File: src/rtl/mips_multicycle_ctrl.sv
// mips_multicycle_ctrl
//   Multi-cycle control FSM for a MIPS subset (ADD, SUB, AND, OR, LW, SW, BEQ).
//   It steps the datapath through FETCH/DECODE/EXEC/MEM/WB and drives one-cycle
//   enables. The MEM states wait on a data-memory ready handshake. The block
//   counts retired instructions and halts when it decodes an illegal instruction.
//
// Parameters
//   CNT_W     width of the retired-instruction counter (wraps modulo 2^CNT_W)
//   MEM_WAIT  1: MEM_RD/MEM_WR wait for mem_ready; 0: single-cycle memory
//
// Ports
//   clk, rst       rising-edge clock; asynchronous active-high reset
//   opcode, funct  instruction fields, stable from DECODE until the next FETCH
//   zero           ALU result equals zero (branch condition)
//   mem_ready      data memory has completed the current access
//   ir_we, pc_we   instruction register / PC load enables
//   pc_src         0: PC+4, 1: branch target
//   alu_src_b      0: Rt, 1: sign-extended immediate
//   alu_op         00 add, 01 sub, 10 use funct
//   reg_we, reg_dst, mem_to_reg   register-file write controls
//   mem_re, mem_we data memory read / write requests
//   state          current state encoding (debug)
//   illegal        sticky flag: an unsupported opcode or funct was decoded
//   retired        count of completed instructions
module mips_multicycle_ctrl #(
   parameter int unsigned CNT_W    = 32,
   parameter bit          MEM_WAIT = 1'b1
) (
   input  logic             clk,
   input  logic             rst,
   input  logic [5:0]       opcode,
   input  logic [5:0]       funct,
   input  logic             zero,
   input  logic             mem_ready,
   output logic             ir_we,
   output logic             pc_we,
   output logic             pc_src,
   output logic             alu_src_b,
   output logic [1:0]       alu_op,
   output logic             reg_we,
   output logic             reg_dst,
   output logic             mem_to_reg,
   output logic             mem_re,
   output logic             mem_we,
   output logic [3:0]       state,
   output logic             illegal,
   output logic [CNT_W-1:0] retired
);

   localparam int unsigned OP_W = 6;

   localparam logic [OP_W-1:0] OP_RTYPE = 6'b000000;
   localparam logic [OP_W-1:0] OP_LW    = 6'b100011;
   localparam logic [OP_W-1:0] OP_SW    = 6'b101011;
   localparam logic [OP_W-1:0] OP_BEQ   = 6'b000100;

   localparam logic [OP_W-1:0] FN_ADD = 6'b100000;
   localparam logic [OP_W-1:0] FN_SUB = 6'b100010;
   localparam logic [OP_W-1:0] FN_AND = 6'b100100;
   localparam logic [OP_W-1:0] FN_OR  = 6'b100101;

   localparam logic [1:0] ALU_ADD   = 2'b00;
   localparam logic [1:0] ALU_SUB   = 2'b01;
   localparam logic [1:0] ALU_FUNCT = 2'b10;

   typedef enum logic [3:0] {
      S_FETCH    = 4'd0,
      S_DECODE   = 4'd1,
      S_EXEC_R   = 4'd2,
      S_R_WB     = 4'd3,
      S_MEM_ADDR = 4'd4,
      S_MEM_RD   = 4'd5,
      S_MEM_WB   = 4'd6,
      S_MEM_WR   = 4'd7,
      S_BRANCH   = 4'd8,
      S_HALT     = 4'd9
   } state_e;

   state_e            state_q, state_d;
   logic              illegal_q, illegal_d;
   logic [CNT_W-1:0]  retired_q, retired_d;
   logic              funct_ok;
   logic              mem_done;

   assign funct_ok = (funct == FN_ADD) || (funct == FN_SUB) ||
                     (funct == FN_AND) || (funct == FN_OR);

   // With MEM_WAIT=0 the memory is assumed to finish in one cycle
   assign mem_done = (MEM_WAIT == 1'b0) || mem_ready;

   // State, sticky illegal flag and retire counter
   always_ff @(posedge clk or posedge rst) begin
      if (rst) begin
         state_q   <= S_FETCH;
         illegal_q <= 1'b0;
         retired_q <= '0;
      end else begin
         state_q   <= state_d;
         illegal_q <= illegal_d;
         retired_q <= retired_d;
      end
   end

   // Next-state and Moore output decode
   always_comb begin
      state_d    = state_q;
      illegal_d  = illegal_q;
      retired_d  = retired_q;
      ir_we      = 1'b0;
      pc_we      = 1'b0;
      pc_src     = 1'b0;
      alu_src_b  = 1'b0;
      alu_op     = ALU_ADD;
      reg_we     = 1'b0;
      reg_dst    = 1'b0;
      mem_to_reg = 1'b0;
      mem_re     = 1'b0;
      mem_we     = 1'b0;

      case (state_q)
         S_FETCH: begin
            ir_we   = 1'b1;
            pc_we   = 1'b1;
            pc_src  = 1'b0;
            state_d = S_DECODE;
         end
         S_DECODE: begin
            if ((opcode == OP_RTYPE) && funct_ok) begin
               state_d = S_EXEC_R;
            end else if ((opcode == OP_LW) || (opcode == OP_SW)) begin
               state_d = S_MEM_ADDR;
            end else if (opcode == OP_BEQ) begin
               state_d = S_BRANCH;
            end else begin
               illegal_d = 1'b1;
               state_d   = S_HALT;
            end
         end
         S_EXEC_R: begin
            alu_src_b = 1'b0;
            alu_op    = ALU_FUNCT;
            state_d   = S_R_WB;
         end
         S_R_WB: begin
            reg_we     = 1'b1;
            reg_dst    = 1'b1;
            mem_to_reg = 1'b0;
            alu_op     = ALU_FUNCT;
            retired_d  = retired_q + CNT_W'(1);
            state_d    = S_FETCH;
         end
         S_MEM_ADDR: begin
            alu_src_b = 1'b1;
            alu_op    = ALU_ADD;
            state_d   = (opcode == OP_LW) ? S_MEM_RD : S_MEM_WR;
         end
         S_MEM_RD: begin
            mem_re    = 1'b1;
            alu_src_b = 1'b1;
            if (mem_done) begin
               state_d = S_MEM_WB;
            end
         end
         S_MEM_WB: begin
            reg_we     = 1'b1;
            reg_dst    = 1'b0;
            mem_to_reg = 1'b1;
            retired_d  = retired_q + CNT_W'(1);
            state_d    = S_FETCH;
         end
         S_MEM_WR: begin
            mem_we    = 1'b1;
            alu_src_b = 1'b1;
            if (mem_done) begin
               retired_d = retired_q + CNT_W'(1);
               state_d   = S_FETCH;
            end
         end
         S_BRANCH: begin
            alu_src_b = 1'b0;
            alu_op    = ALU_SUB;
            pc_we     = zero;
            pc_src    = 1'b1;
            retired_d = retired_q + CNT_W'(1);
            state_d   = S_FETCH;
         end
         S_HALT: begin
            state_d = S_HALT;
         end
         default: begin
            state_d = S_FETCH;
         end
      endcase

      // Reset parks the FSM in FETCH; suppress its enables (drops in-flight stores)
      if (rst) begin
         ir_we  = 1'b0;
         pc_we  = 1'b0;
         pc_src = 1'b0;
         reg_we = 1'b0;
         mem_re = 1'b0;
         mem_we = 1'b0;
      end
   end

   assign state   = state_q;
   assign illegal = illegal_q;
   assign retired = retired_q;

endmodule

File: config.mk
export PLATFORM = ihp-sg13g2
export DESIGN_NAME = mips_multicycle_ctrl
export DESIGN_NICKNAME = d
export VERILOG_FILES = /design/src/rtl/mips_multicycle_ctrl.sv
export SDC_FILE = /design/constraint.sdc
export NUM_CORES = 1
export LEC_CHECK = 0
export ABC_CLOCK_PERIOD_IN_PS = 1400
export BUFFER_PORTS_ARGS = -buffer_cell sg13g2_buf_1
export CORE_MARGIN = 20
export CORE_UTILIZATION = 50
export DETAILED_ROUTE_END_ITERATION = 8
export PLACE_DENSITY = 0.79
export SKIP_LAST_GASP = 1
export SLEW_MARGIN = 20
export SYNTH_ARGS = -nofsm -noshare
export SYNTH_HDL_FRONTEND = slang
export SYNTH_SLANG_ARGS = --single-unit
File: constraint.sdc
create_clock -name clk -period 1.4 [get_ports clk]
set_clock_uncertainty 0.05 [all_clocks]
set_input_delay 0.07 -clock clk [delete_from_list [all_inputs] [get_ports clk]]
set_output_delay 0.07 -clock clk [all_outputs]
set_load 0.02 [all_outputs]
* Yosys cells after proc, flatten, opt, wreduce, memory -nomap -nowiden
Cells that the tools add are included.
** Operators by class
- Bitwise operators :: 3
- Reductions and logical operators :: 15
- Add/subtract/negate cells :: 1
- Mux-type cells :: 25
- Equality and inequality tests :: 18
** Operators by type and width (count)
- $pmux 32 s2 :: 1
- $eq 6x6->1 const B :: 6
- $add 32x1->32 const B :: 1
- $mux 32 :: 1
- $pmux 4 s7 :: 1
- $eq 4x3->1 const B :: 4
- $mux 4 :: 4
- $mux 1 :: 15
- $eq 4x2->1 const B :: 2
- $eq 4x4->1 const B :: 2
- $eq 6x3->1 const B :: 1
- $logic_not 6->1 :: 1
- $reduce_or 3->1 :: 2
- $eq 4x1->1 const B :: 1
- $logic_not 4->1 :: 1
- $logic_or 1x1->1 :: 4
- $ne 2x2->1 const B :: 2
- $pmux 2 s2 :: 1
- $reduce_and 2->1 :: 2
- $reduce_and 4->1 :: 1
- $reduce_or 2->1 :: 2
- $not 1->1 :: 3
- $mux 2 :: 1
- $pmux 1 s2 :: 1
- other kinds (2) :: 2
** Word-level totals
- Input bits :: 16
- Output and inout port bits :: 48
- Bits in registers :: 37
- Word-level logic and storage cells :: 65

* Logic depth before layout (Yosys ltp)
Gate-level depths: netlist of the first run.
- Depth after elaboration :: 7
- Gate-level depth with buffers :: 7
- Gate-level depth less buffers :: 5

* Worst setup path after synthesis of the first run
OpenSTA, ideal clock, no wires.
- Path kind :: register -> register
- Start point :: register retired_q[12] (netlist: retired[12])
- End point :: register retired_q[28] (netlist: retired[28])
- Buffers on the path :: 0
- Data required time :: 1.225 ns
- Stages on the path, launching flop included :: 6
- Arrival time :: 1.121 ns
- Setup time :: 0.125 ns
- Period minus slack after synthesis :: 1.296 ns
- Setup slack :: 0.104 ns
- Cell sequence :: dfrbpq_1 -> and3_2 -> nand4_1 -> nor3_2 -> nand4_1 -> xnor2_1
** On the way
- Word-level cells in the longest chain between the ends :: 3
** RTL lines
- start, declared :: RTL line 81 : logic [CNT_W-1:0] retired_q, retired_d;
- start signal, assigned :: RTL line 100 : retired_q <= retired_d;
- $add 32x1->32 *
- $mux 32 :: RTL line 174 : if (mem_done) begin
- $pmux 32 s2 * :: RTL line 120 : case (state_q)
Mark *: on every way between the ends. The rest lies on a longest branch, timed or not. The select of a mux whose other input is x is not followed.
A chain may end at the register's enable or synchronous reset.

* Final worst setup path of the first run
- Start point :: register retired_q[12] (netlist: retired[12])
- End point :: register retired_q[30] (netlist: retired[30])
Same word-level chain as after synthesis.

==> results of run 1 <==
[flip-flops by register name, summed over array words and instances, names as in the netlist]
signal and cells:
retired 32, illegal 1, state 4
[synth_stat cells (all sizes together)]
cell type,n,share of area (%)
a21o,1,0.37
a21oi,7,1.9
a221oi,1,0.43
a22oi,2,0.64
and2,5,1.3
and3,4,1.5
and4,5,2.1
buf,6,1.9
dfrbpq,37,53
inv,7,1.1
mux2,1,0.54
nand2,15,3.2
nand2b,6,1.6
nand3,13,3.5
nand3b,2,0.75
nand4,13,4.2
nor2,8,1.7
nor2b,3,0.80
nor3,7,2.1
nor4,3,0.96
o21ai,3,0.80
or2,2,0.54
xnor2,27,12
xor2,7,3.0
[how the worst min path moves through the flow]
| stage | from | to | slack (ns) | cells after the start |
|---|---|---|---|---|
| floorplan | rst | mem_re | 0.15 | 1 |
| global placement | retired[31] | retired[31] | 0.22 | 1 |
| detailed placement | retired[31] | retired[31] | 0.22 | 1 |
| CTS | funct[3] | state[1] | 0.07 | 4 |
| global route | funct[3] | state[1] | 0.07 | 4 |
| finish | funct[3] | state[1] | 0.08 | 4 |
[stage by stage]
step	power, W	cell area [sq um]
3_3_place_gp	0.00223	3980
3_5_place_dp	0.00223	3980
4_1_cts	0.00270	4130
2_1_floorplan	0.00205	3390
6_report	0.00269	4150
5_1_grt	0.00282	4150
[worst reg2reg max path, stage delays in order (launching register included)]
cell      delay, ns
dfrbpq_1       0.23
and3_2         0.18
nand4_1        0.16
nor3_2         0.17
buf_2          0.15
nand4_1        0.13
xnor2_1        0.11
[cell type report]
type | count | area (sq um)
Inverter | 7 | 38.1
Fill cell | 348 | 2370
Timing Repair Buffer | 90 | 659
Clock inverter | 3 | 16.3
Multi-Input combinational cell | 135 | 1490
Clock buffer | 9 | 131
Sequential cell | 37 | 1810
[power breakdown]
group | total (W) | internal, W | switching (W)
registers | 0.00164 | 0.00158 | 0.0000597
clock network | 0.000471 | 0.000242 | 0.000229
logic | 0.000577 | 0.000215 | 0.000363
[kinds of logic (layout without fill, tap and decap cells)]
logic type                Yosys count  after routing  share of synthesized area [%]
and+or+nand+nor                    86             86                           24.3
DFF                                37             37                           53.5
xor gates and xnor gates           34             34                           14.6
AOI/OAI and AO/OA                  14             14                           4.12
buffers and inverters              13            109                           3.05
muxes                               1              1                          0.535
[metal layers]
layer	vias to the layer above	wire, um	GRT usage (%)
Metal5	-	0	0
Metal2	672	3450	16.1
Metal1	867	-	-
Metal4	0	62	0
Metal3	14	2710	9.03
==> results.md, run 1 <==
- DR WL/cell: around 22 um
- CP startpoint: retired[12]
- CTS Hold Bufs: 0
- Most used cell along the critical path: nand4_1
- Die span in y: roughly 120 um
- Crit path capture type: flop
- Clock Path Buffers: 2
- Max IR drop VDD: between 15,000 and 20,000 uV
- Crit path depth: 6
- Sum Neg Setup Slack: 0 ns
- Startpoint types: flop
- CTS tree: built
- Global-route wire length before repair: approximately 10000 um
- Post-CTS Setup Inserts: 0
- Share of layout cells above drive strength 1: under 10%
- Final wirelength: approximately 6200 um
- Final core utilization: between 60% and 70%
- R2R Path Start: retired[12]
- Hold Crit Class: input pin to flop
- Total grt overflow: 0
- Initial core utilization: ~52%
- Arr. time, crit path: 1.34 ns
- P_leak: around 170 nW
- Final net count: 296
- Synthesis-to-layout area growth: 22.3%
- Core ar.: about 0.0065 sq mm
- Crit path cell chain: and3_2 > nand4_1 > nor3_2 > buf_2 > nand4_1 > xnor2_1
- # diodes: 0
- Non-Filler Instances: roughly 280
- Crit share post-route: slightly above 90%
- DP Worst Slack: 0.110 ns
- Most frequent cells in the layout: 87 x buf_1, 37 x dfrbpq_1, 27 x xnor2_1, 15 x nand2_1
- Commonest non-fill, non-tap cell in the layout: buf_1
- Status: finished clean
- Register area share after synthesis: 53.5%
- RePlAce Congestion: between 0.5 and 0.6
- Setup Viol. Count Final: 0
- Crit-path slowest cell: dfrbpq_1
- Worst path top cell family by delay: simple AND/OR/NAND/NOR gates
- Slew headroom: roughly nine tenths
- CTS buffer count: 9
- Mapped Avg Cell Area: between 15 and 20 sq um
- Clock root cell: buf_4
- Clock-pin slew on the worst setup and hold paths: ~0.04 ns
- Final worst slack: roughly 0.11 ns
- DP HPWL: 5090 um
- Largest net degree at the start of global routing: 9
- Worst-margin pin slew: around 0.25 ns
- Die X: approximately 120 um
- Worst EP required: 1.45 ns
- CP Capture Point: retired[30]
- RSZ-0062 raised after global routing: true
- Bufs and invs on worst path: 1
- Fin. Hold Viols: 0
- Tot GR Track Use: around 6.1%
- Max incr delay on CP: 0.23 ns
- Register bit total from synthesis: 37
- Worst Path Max Fanout: 6
- Syn_nets: about 200
- DIE AREA: about 0.015 sq mm
- Max-Cap Viols: 0
- R2r setup slk: 0.11 ns
- Port Buffers: 63
- Number of H-tree levels: 3
- Synthesized instance count: roughly 190
- Cts repair resizes: 0
- Max-fanout violation count: 0
- Path depth of the worst reg2reg path: 6
- Clk sinks: 37
- First-pass DRT Iterations: 4
- Via count: between 1,500 and 2,000
- Skew-Pair Late Insertion Delay: approximately 0.22 ns
- Power density over cell area: 648 mW/mm^2
- DRC: 0
- Synth cell types: 28
- YS warnings: 1
- Max Freq: around 770 MHz
- Mapped cell area: about 0.0034 sq mm
- Critical path class: flop to flop
- Ports: 64
- Initial antenna violation count: 0
- R2R Path End: retired[30]
- Final slew viol count: 0
- Initial drt markers: 63
- Antenna viol nets, final: 0
- Final hold slack: approximately 0.076 ns
- Tap cells: 0
- Placed cells: 269
- Fin crit period: ~1.3 ns
- Vias in the first global route: 1,588
- Site Rows: 21
- Vias per cell: approximately 5.5
(Power assumes the default switching activity.)
==> inputs of run 2 (changes only) <==
- ABC_CLOCK_PERIOD_IN_PS: 1400 -> 1600
- CORE_MARGIN: 20 -> 24
- clock period: 1.4 -> 1.6 ns (I/O delays scaled with it)
==> run 2 against run 1 <==
Effect of this change:
- worst hold slack improved by 0.0015 ns
- global-route usage decreased by 0.45 points
- die area is 14% higher
- wire length grew 7.7%
- via count unchanged
- highest routed layer unchanged
==> results.md, run 2 (synthesis results as in run 1) <==
- Global-route wire length before repair: around 11,000 um
- Final net count: 286
- Clk sinks: 37
- Clock Path Buffers: 2
- # diodes: 0
- Port Buffers: between 60 and 70
- DP HPWL: 5460 um
- Initial antenna violation count: 0
- Initial drt markers: 78
- Setup Viol. Count Final: 0
- Antenna viol nets, final: 0
- Commonest non-fill, non-tap cell in the layout: buf_1
- DR WL/cell: 24.7 um
- Vias per cell: 5.73
- Final core utilization: between 60% and 70%
- Max-fanout violation count: 0
- Fin. Hold Viols: 0
- Cts repair resizes: 0
- Worst Path Max Fanout: 6
- Crit share post-route: between 90% and 100%
- Final slew viol count: 0
- Power density over cell area: 569 mW/mm^2
- Arr. time, crit path: about 1.5 ns
- Fillcell total: between 300 and 400
- Startpoint types: flop
- Sum Neg Setup Slack: 0 ns
- P_leak: 170 nW
- CTS buffer count: 9
- Total grt overflow: 0
- Metal2 wire length: ~3700 um
- Final wirelength: 6700 um
- Ports: 64
- Die span in y: ~130 um
- Initial core utilization: 52.0%
- Most frequent cells in the layout: 77 x buf_1, 37 x dfrbpq_1, 27 x xnor2_1, 15 x nand2_1
- DRC: 0
- First-pass DRT Iterations: 4
- DR WL Metal3: between 2000 and 3000 um
- Max incr delay on CP: approximately 0.29 ns
- RSZ-0062 raised after global routing: false
- Crit path capture type: flop
- Max-Cap Viols: 0
- Worst-margin pin slew: roughly 0.35 ns
- Slew headroom: between 80 and 90%
- RePlAce Congestion: between 0.5 and 0.6
- Max IR drop VDD: 2930 uV
- Die X: between 100 and 150 um
- Vias in the first global route: approximately 1,600
- Skew-Pair Late Insertion Delay: 0.22 ns
- DR WL Metal4: about 190 um
- Crit-path slowest cell: a21oi_1
- Via count: approximately 1,600
- Hold Crit Class: input pin to flop
- Status: finished clean
- Largest net degree at the start of global routing: 9
- Fin crit period: roughly 1.4 ns
- Tap cells: 0
- Site Rows: 21
- Number of H-tree levels: 3
- CTS tree: built
- Max reg flops: 32
- Tot GR Track Use: 5.61%
- Clock root cell: buf_4
- Post-CTS Setup Inserts: 0
- Synthesis-to-layout area growth: 20.5%
- CTS Hold Bufs: 0
- Share of layout cells above drive strength 1: under 10%
- Clock-pin slew on the worst setup and hold paths: roughly 0.040 ns
- DIE AREA: about 0.017 sq mm
- Max Freq: just under 700 MHz
- Crit path cell chain: and4_1 > nand3_1 > a21oi_1 > buf_2 > nand4_1 > xnor2_1
- Worst EP required: 1.65 ns
- Critical path class: flop to flop
- Core ar.: between 0.006 and 0.007 sq mm
## run 2: changes by cell type in the layout (fill, tap and decap cells not counted)
cell and change:
buf_1 -10, buf_2 -2, buf_8 +2, a21oi_1 +1
a21oi_2 -1, nor4_1 +1, nor4_2 -1
## run 2: critical path: cells and delay by family, from the launching register on
family	cells	cell delay, ns
AND/OR/NAND/NOR	3	0.43
flip-flops	1	0.25
AO/OA/AOI/OAI	1	0.29
XOR/XNOR	1	0.12
buffers and inverters	1	0.18
## run 2: power breakdown
part / internal (W) / total (W) / switching [W]
logic: 0.000170 / 0.000438 / 0.000268
registers: 0.00138 / 0.00148 / 0.0000907
clock network: 0.000211 / 0.000413 / 0.000201
## run 2: final timing paths
path / start / slack, ns / cells past startpoint / endpoint
worst max-delay path: retired[4] / 0.16 / 6 / retired[26]
worst min-delay path: funct[3] / 0.08 / 4 / state[1]
worst max register to register: retired[4] / 0.16 / 6 / retired[26]
worst min register to register: retired[31] / 0.23 / 1 / retired[31]
max in group asynchronous: rst / 0.81 / 4 / retired[7]
min in group asynchronous: rst / 0.17 / 2 / retired[13]
## run 2: per-layer routing
layer   track usage, %  share of wire [%]
Metal2            14.9                 56
Metal3            8.08                 41
Metal4           0.320                2.8
Metal5               0                  0
## run 2: area by class of cell
class | count | area, sq um | area share, %
Clock inverter | 3 | 16.3 | 0.399
Clock buffer | 9 | 131 | 3.20
Timing Repair Buffer | 80 | 615 | 15.0
Inverter | 7 | 38.1 | 0.932
Sequential cell | 37 | 1810 | 44.3
Multi-Input combinational cell | 135 | 1480 | 36.1
## run 2: stage by stage
step	area, sq um	setup slack, ns	hold slack (ns)	cells	total power [W]
after floorplan	3390	0.304	0.170	185	0.00179
after global placement	3940	0.231	0.219	259	0.00192
after detailed placement	3940	0.172	0.222	259	0.00193
after CTS	4090	0.148	0.0648	271	0.00235
after global routing	4090	0.0297	0.0859	271	0.00243
final	4090	0.155	0.0779	271	0.00233
==> inputs of run 3 (changes only) <==
- CELL_PAD_IN_SITES_DETAIL_PLACEMENT: unset -> 1
- CELL_PAD_IN_SITES_GLOBAL_PLACEMENT: unset -> 2
- CORE_UTILIZATION: 50 -> 36
- PLACE_DENSITY: 0.79 -> unset
- PLACE_DENSITY_LB_ADDON: unset -> 0.1
==> run 3 against run 2 <==
Effect of this change:
- critical path depth unchanged
- cell area shrank 0.98%
- core utilization shrank 19 points
- register-to-register slack worse by 0.02 ns
- largest power group unchanged
- critical path type unchanged
==> results.md, run 3 (synthesis results as in run 1) <==
- Initial drt markers: 86
- Initial core utilization: 37.0%
- P_leak: roughly 310 nW
- Clk pwr share: between 10% and 20%
- Arr. time, crit path: about 1.5 ns
- Max-Cap Viols: 0
- Die X: 145 um
- Max Freq: between 600 and 700 MHz
- Status: finished clean
- Worst-margin pin slew: 0.285 ns
- Crit-path slowest cell: nor3_2
- Slew headroom: 88.6%
- Critical path class: flop to flop
- Global-route wire length before repair: 11,500 um
- Final wirelength: between 7000 and 8000 um
- DRC: 0
- Max-fanout violation count: 0
- Total grt overflow: 0
- Tot GR Track Use: under 10%
- Number of H-tree levels: 3
- Ports: 64
- Antenna viol nets, final: 0
- Vias per cell: about 5.6
- Clock root cell: buf_4
- Final net count: about 290
- CTS Hold Bufs: 0
- Sw power: approximately 0.00057 W
- Internal power: ~0.0018 W
- Site Rows: 25
- Final slew viol count: 0
- R2r setup slk: 0.14 ns
- Initial antenna violation count: 0
- CTS tree: built
- Power density over cell area: 577 mW/mm^2
- Hold Crit Class: input pin to flop
- Die span in y: between 100 and 150 um
- Max reg flops: 32
- Commonest non-fill, non-tap cell in the layout: buf_1
- # diodes: 0
- Max incr delay on CP: approximately 0.26 ns
- RePlAce Congestion: between 0.5 and 0.6
- Core ar.: between 0.009 and 0.01 sq mm
- Clock Path Buffers: 2
- Worst EP required: 1.66 ns
- Net Sw Frac: 24.5%
- Setup Viol. Count Final: 0
- Crit path capture type: flop
- DIE AREA: around 0.021 sq mm
- Final core utilization: 44.2%
- Synthesis-to-layout area growth: 19.4%
- Sum Neg Setup Slack: 0 ns
- Bufs and invs on worst path: 1
- Vias in the first global route: approximately 1,700
- Crit share post-route: between 90% and 100%
- Share of layout cells above drive strength 1: under 10%
- Via count: ~1,500
- DP HPWL: approximately 5800 um
- Skew-Pair Late Insertion Delay: ~0.22 ns
- Cts repair resizes: 0
- Tap cells: 0
- Port Buffers: between 60 and 70
- Most used cell along the critical path: nand4_1
- Seq pwr share: 63.1%
- Fin crit period: about 1.5 ns
- Comb pwr share: between 10% and 20%
- Clock-pin slew on the worst setup and hold paths: around 0.05 ns
- Post-CTS Setup Inserts: 0
- Crit path cell chain: and3_2 > nand4_1 > nor3_2 > buf_1 > nand4_1 > xnor2_1
- Worst path top cell family by delay: simple AND/OR/NAND/NOR gates
- Final hold slack: 0.0678 ns
- Fin. Hold Viols: 0
- First-pass DRT Iterations: 4
- RSZ-0062 raised after global routing: false
- Startpoint types: flop
- DR WL/cell: between 20 and 30 um
- Most frequent cells in the layout: 78 x buf_1, 37 x dfrbpq_1, 27 x xnor2_1, 15 x nand2_1
- Worst Path Max Fanout: 7
- Max IR drop VDD: 6350 uV
- CTS buffer count: 9
- Clk sinks: 37
- Largest net degree at the start of global routing: 9
==> run 3: area by class of cell <==
type / count / area (sq um)
multi-input cells: 135 / 1480
repair buffers: 79 / 575
fillers: 645 / 5110
flip-flops and latches: 37 / 1810
inverters: 7 / 38.1
clock buffers: 9 / 131
clock inverters: 3 / 16.3
==> run 3: worst register-to-register path: cells and delay by family, from the launching register on <==
| family | cells | stage delay, ns |
|---|---|---|
| buffers and inverters | 1 | 0.16 |
| AND/OR/NAND/NOR | 4 | 0.79 |
| flip-flops | 1 | 0.23 |
| XOR/XNOR | 1 | 0.11 |
==> run 3: stage by stage <==
step	total power, W	cells	instance area (sq um)	worst slack [ns]
after global routing	0.00247	270	4050	0.00284
after floorplan	0.00179	185	3390	0.304
final	0.00233	270	4050	0.137
after CTS	0.00236	270	4050	0.128
after global placement	0.00194	258	3900	0.151
after detailed placement	0.00194	258	3900	0.127
==> run 3: final timing paths <==
kind | cells after the start | startpoint | to
setup / recovery | 6 | retired[12] | retired[31]
hold / removal | 4 | opcode[1] | state[1]
setup reg to reg | 6 | retired[12] | retired[31]
hold reg to reg | 1 | retired[31] | retired[31]
max in group asynchronous | 4 | rst | retired[7]
min in group asynchronous | 2 | rst | retired[12]
==> run 3: power by group through the flow <==
stage | Clock (W) | Sequential [W] | Combinational (W)
global placement | 0 | 0.00149 | 0.000451
CTS | 0.000436 | 0.00147 | 0.000450
detailed placement | 0 | 0.00149 | 0.000447
global route | 0.000475 | 0.00149 | 0.000500
floorplan | 0 | 0.00152 | 0.000272
finish | 0.000421 | 0.00147 | 0.000441
==> run 3: layer usage <==
| metal | share of wire (%) | routed length [um] | up-vias | GRT usage [%] |
|---|---|---|---|---|
| Metal2 | 53 | 3750 | 674 | 12.1 |
| Metal4 | 0 | 0 | 0 | 0 |
| Metal1 | - | - | 842 | - |
| Metal3 | 47 | 3350 | 0 | 7.91 |
| Metal5 | 0 | 0 | - | 0 |
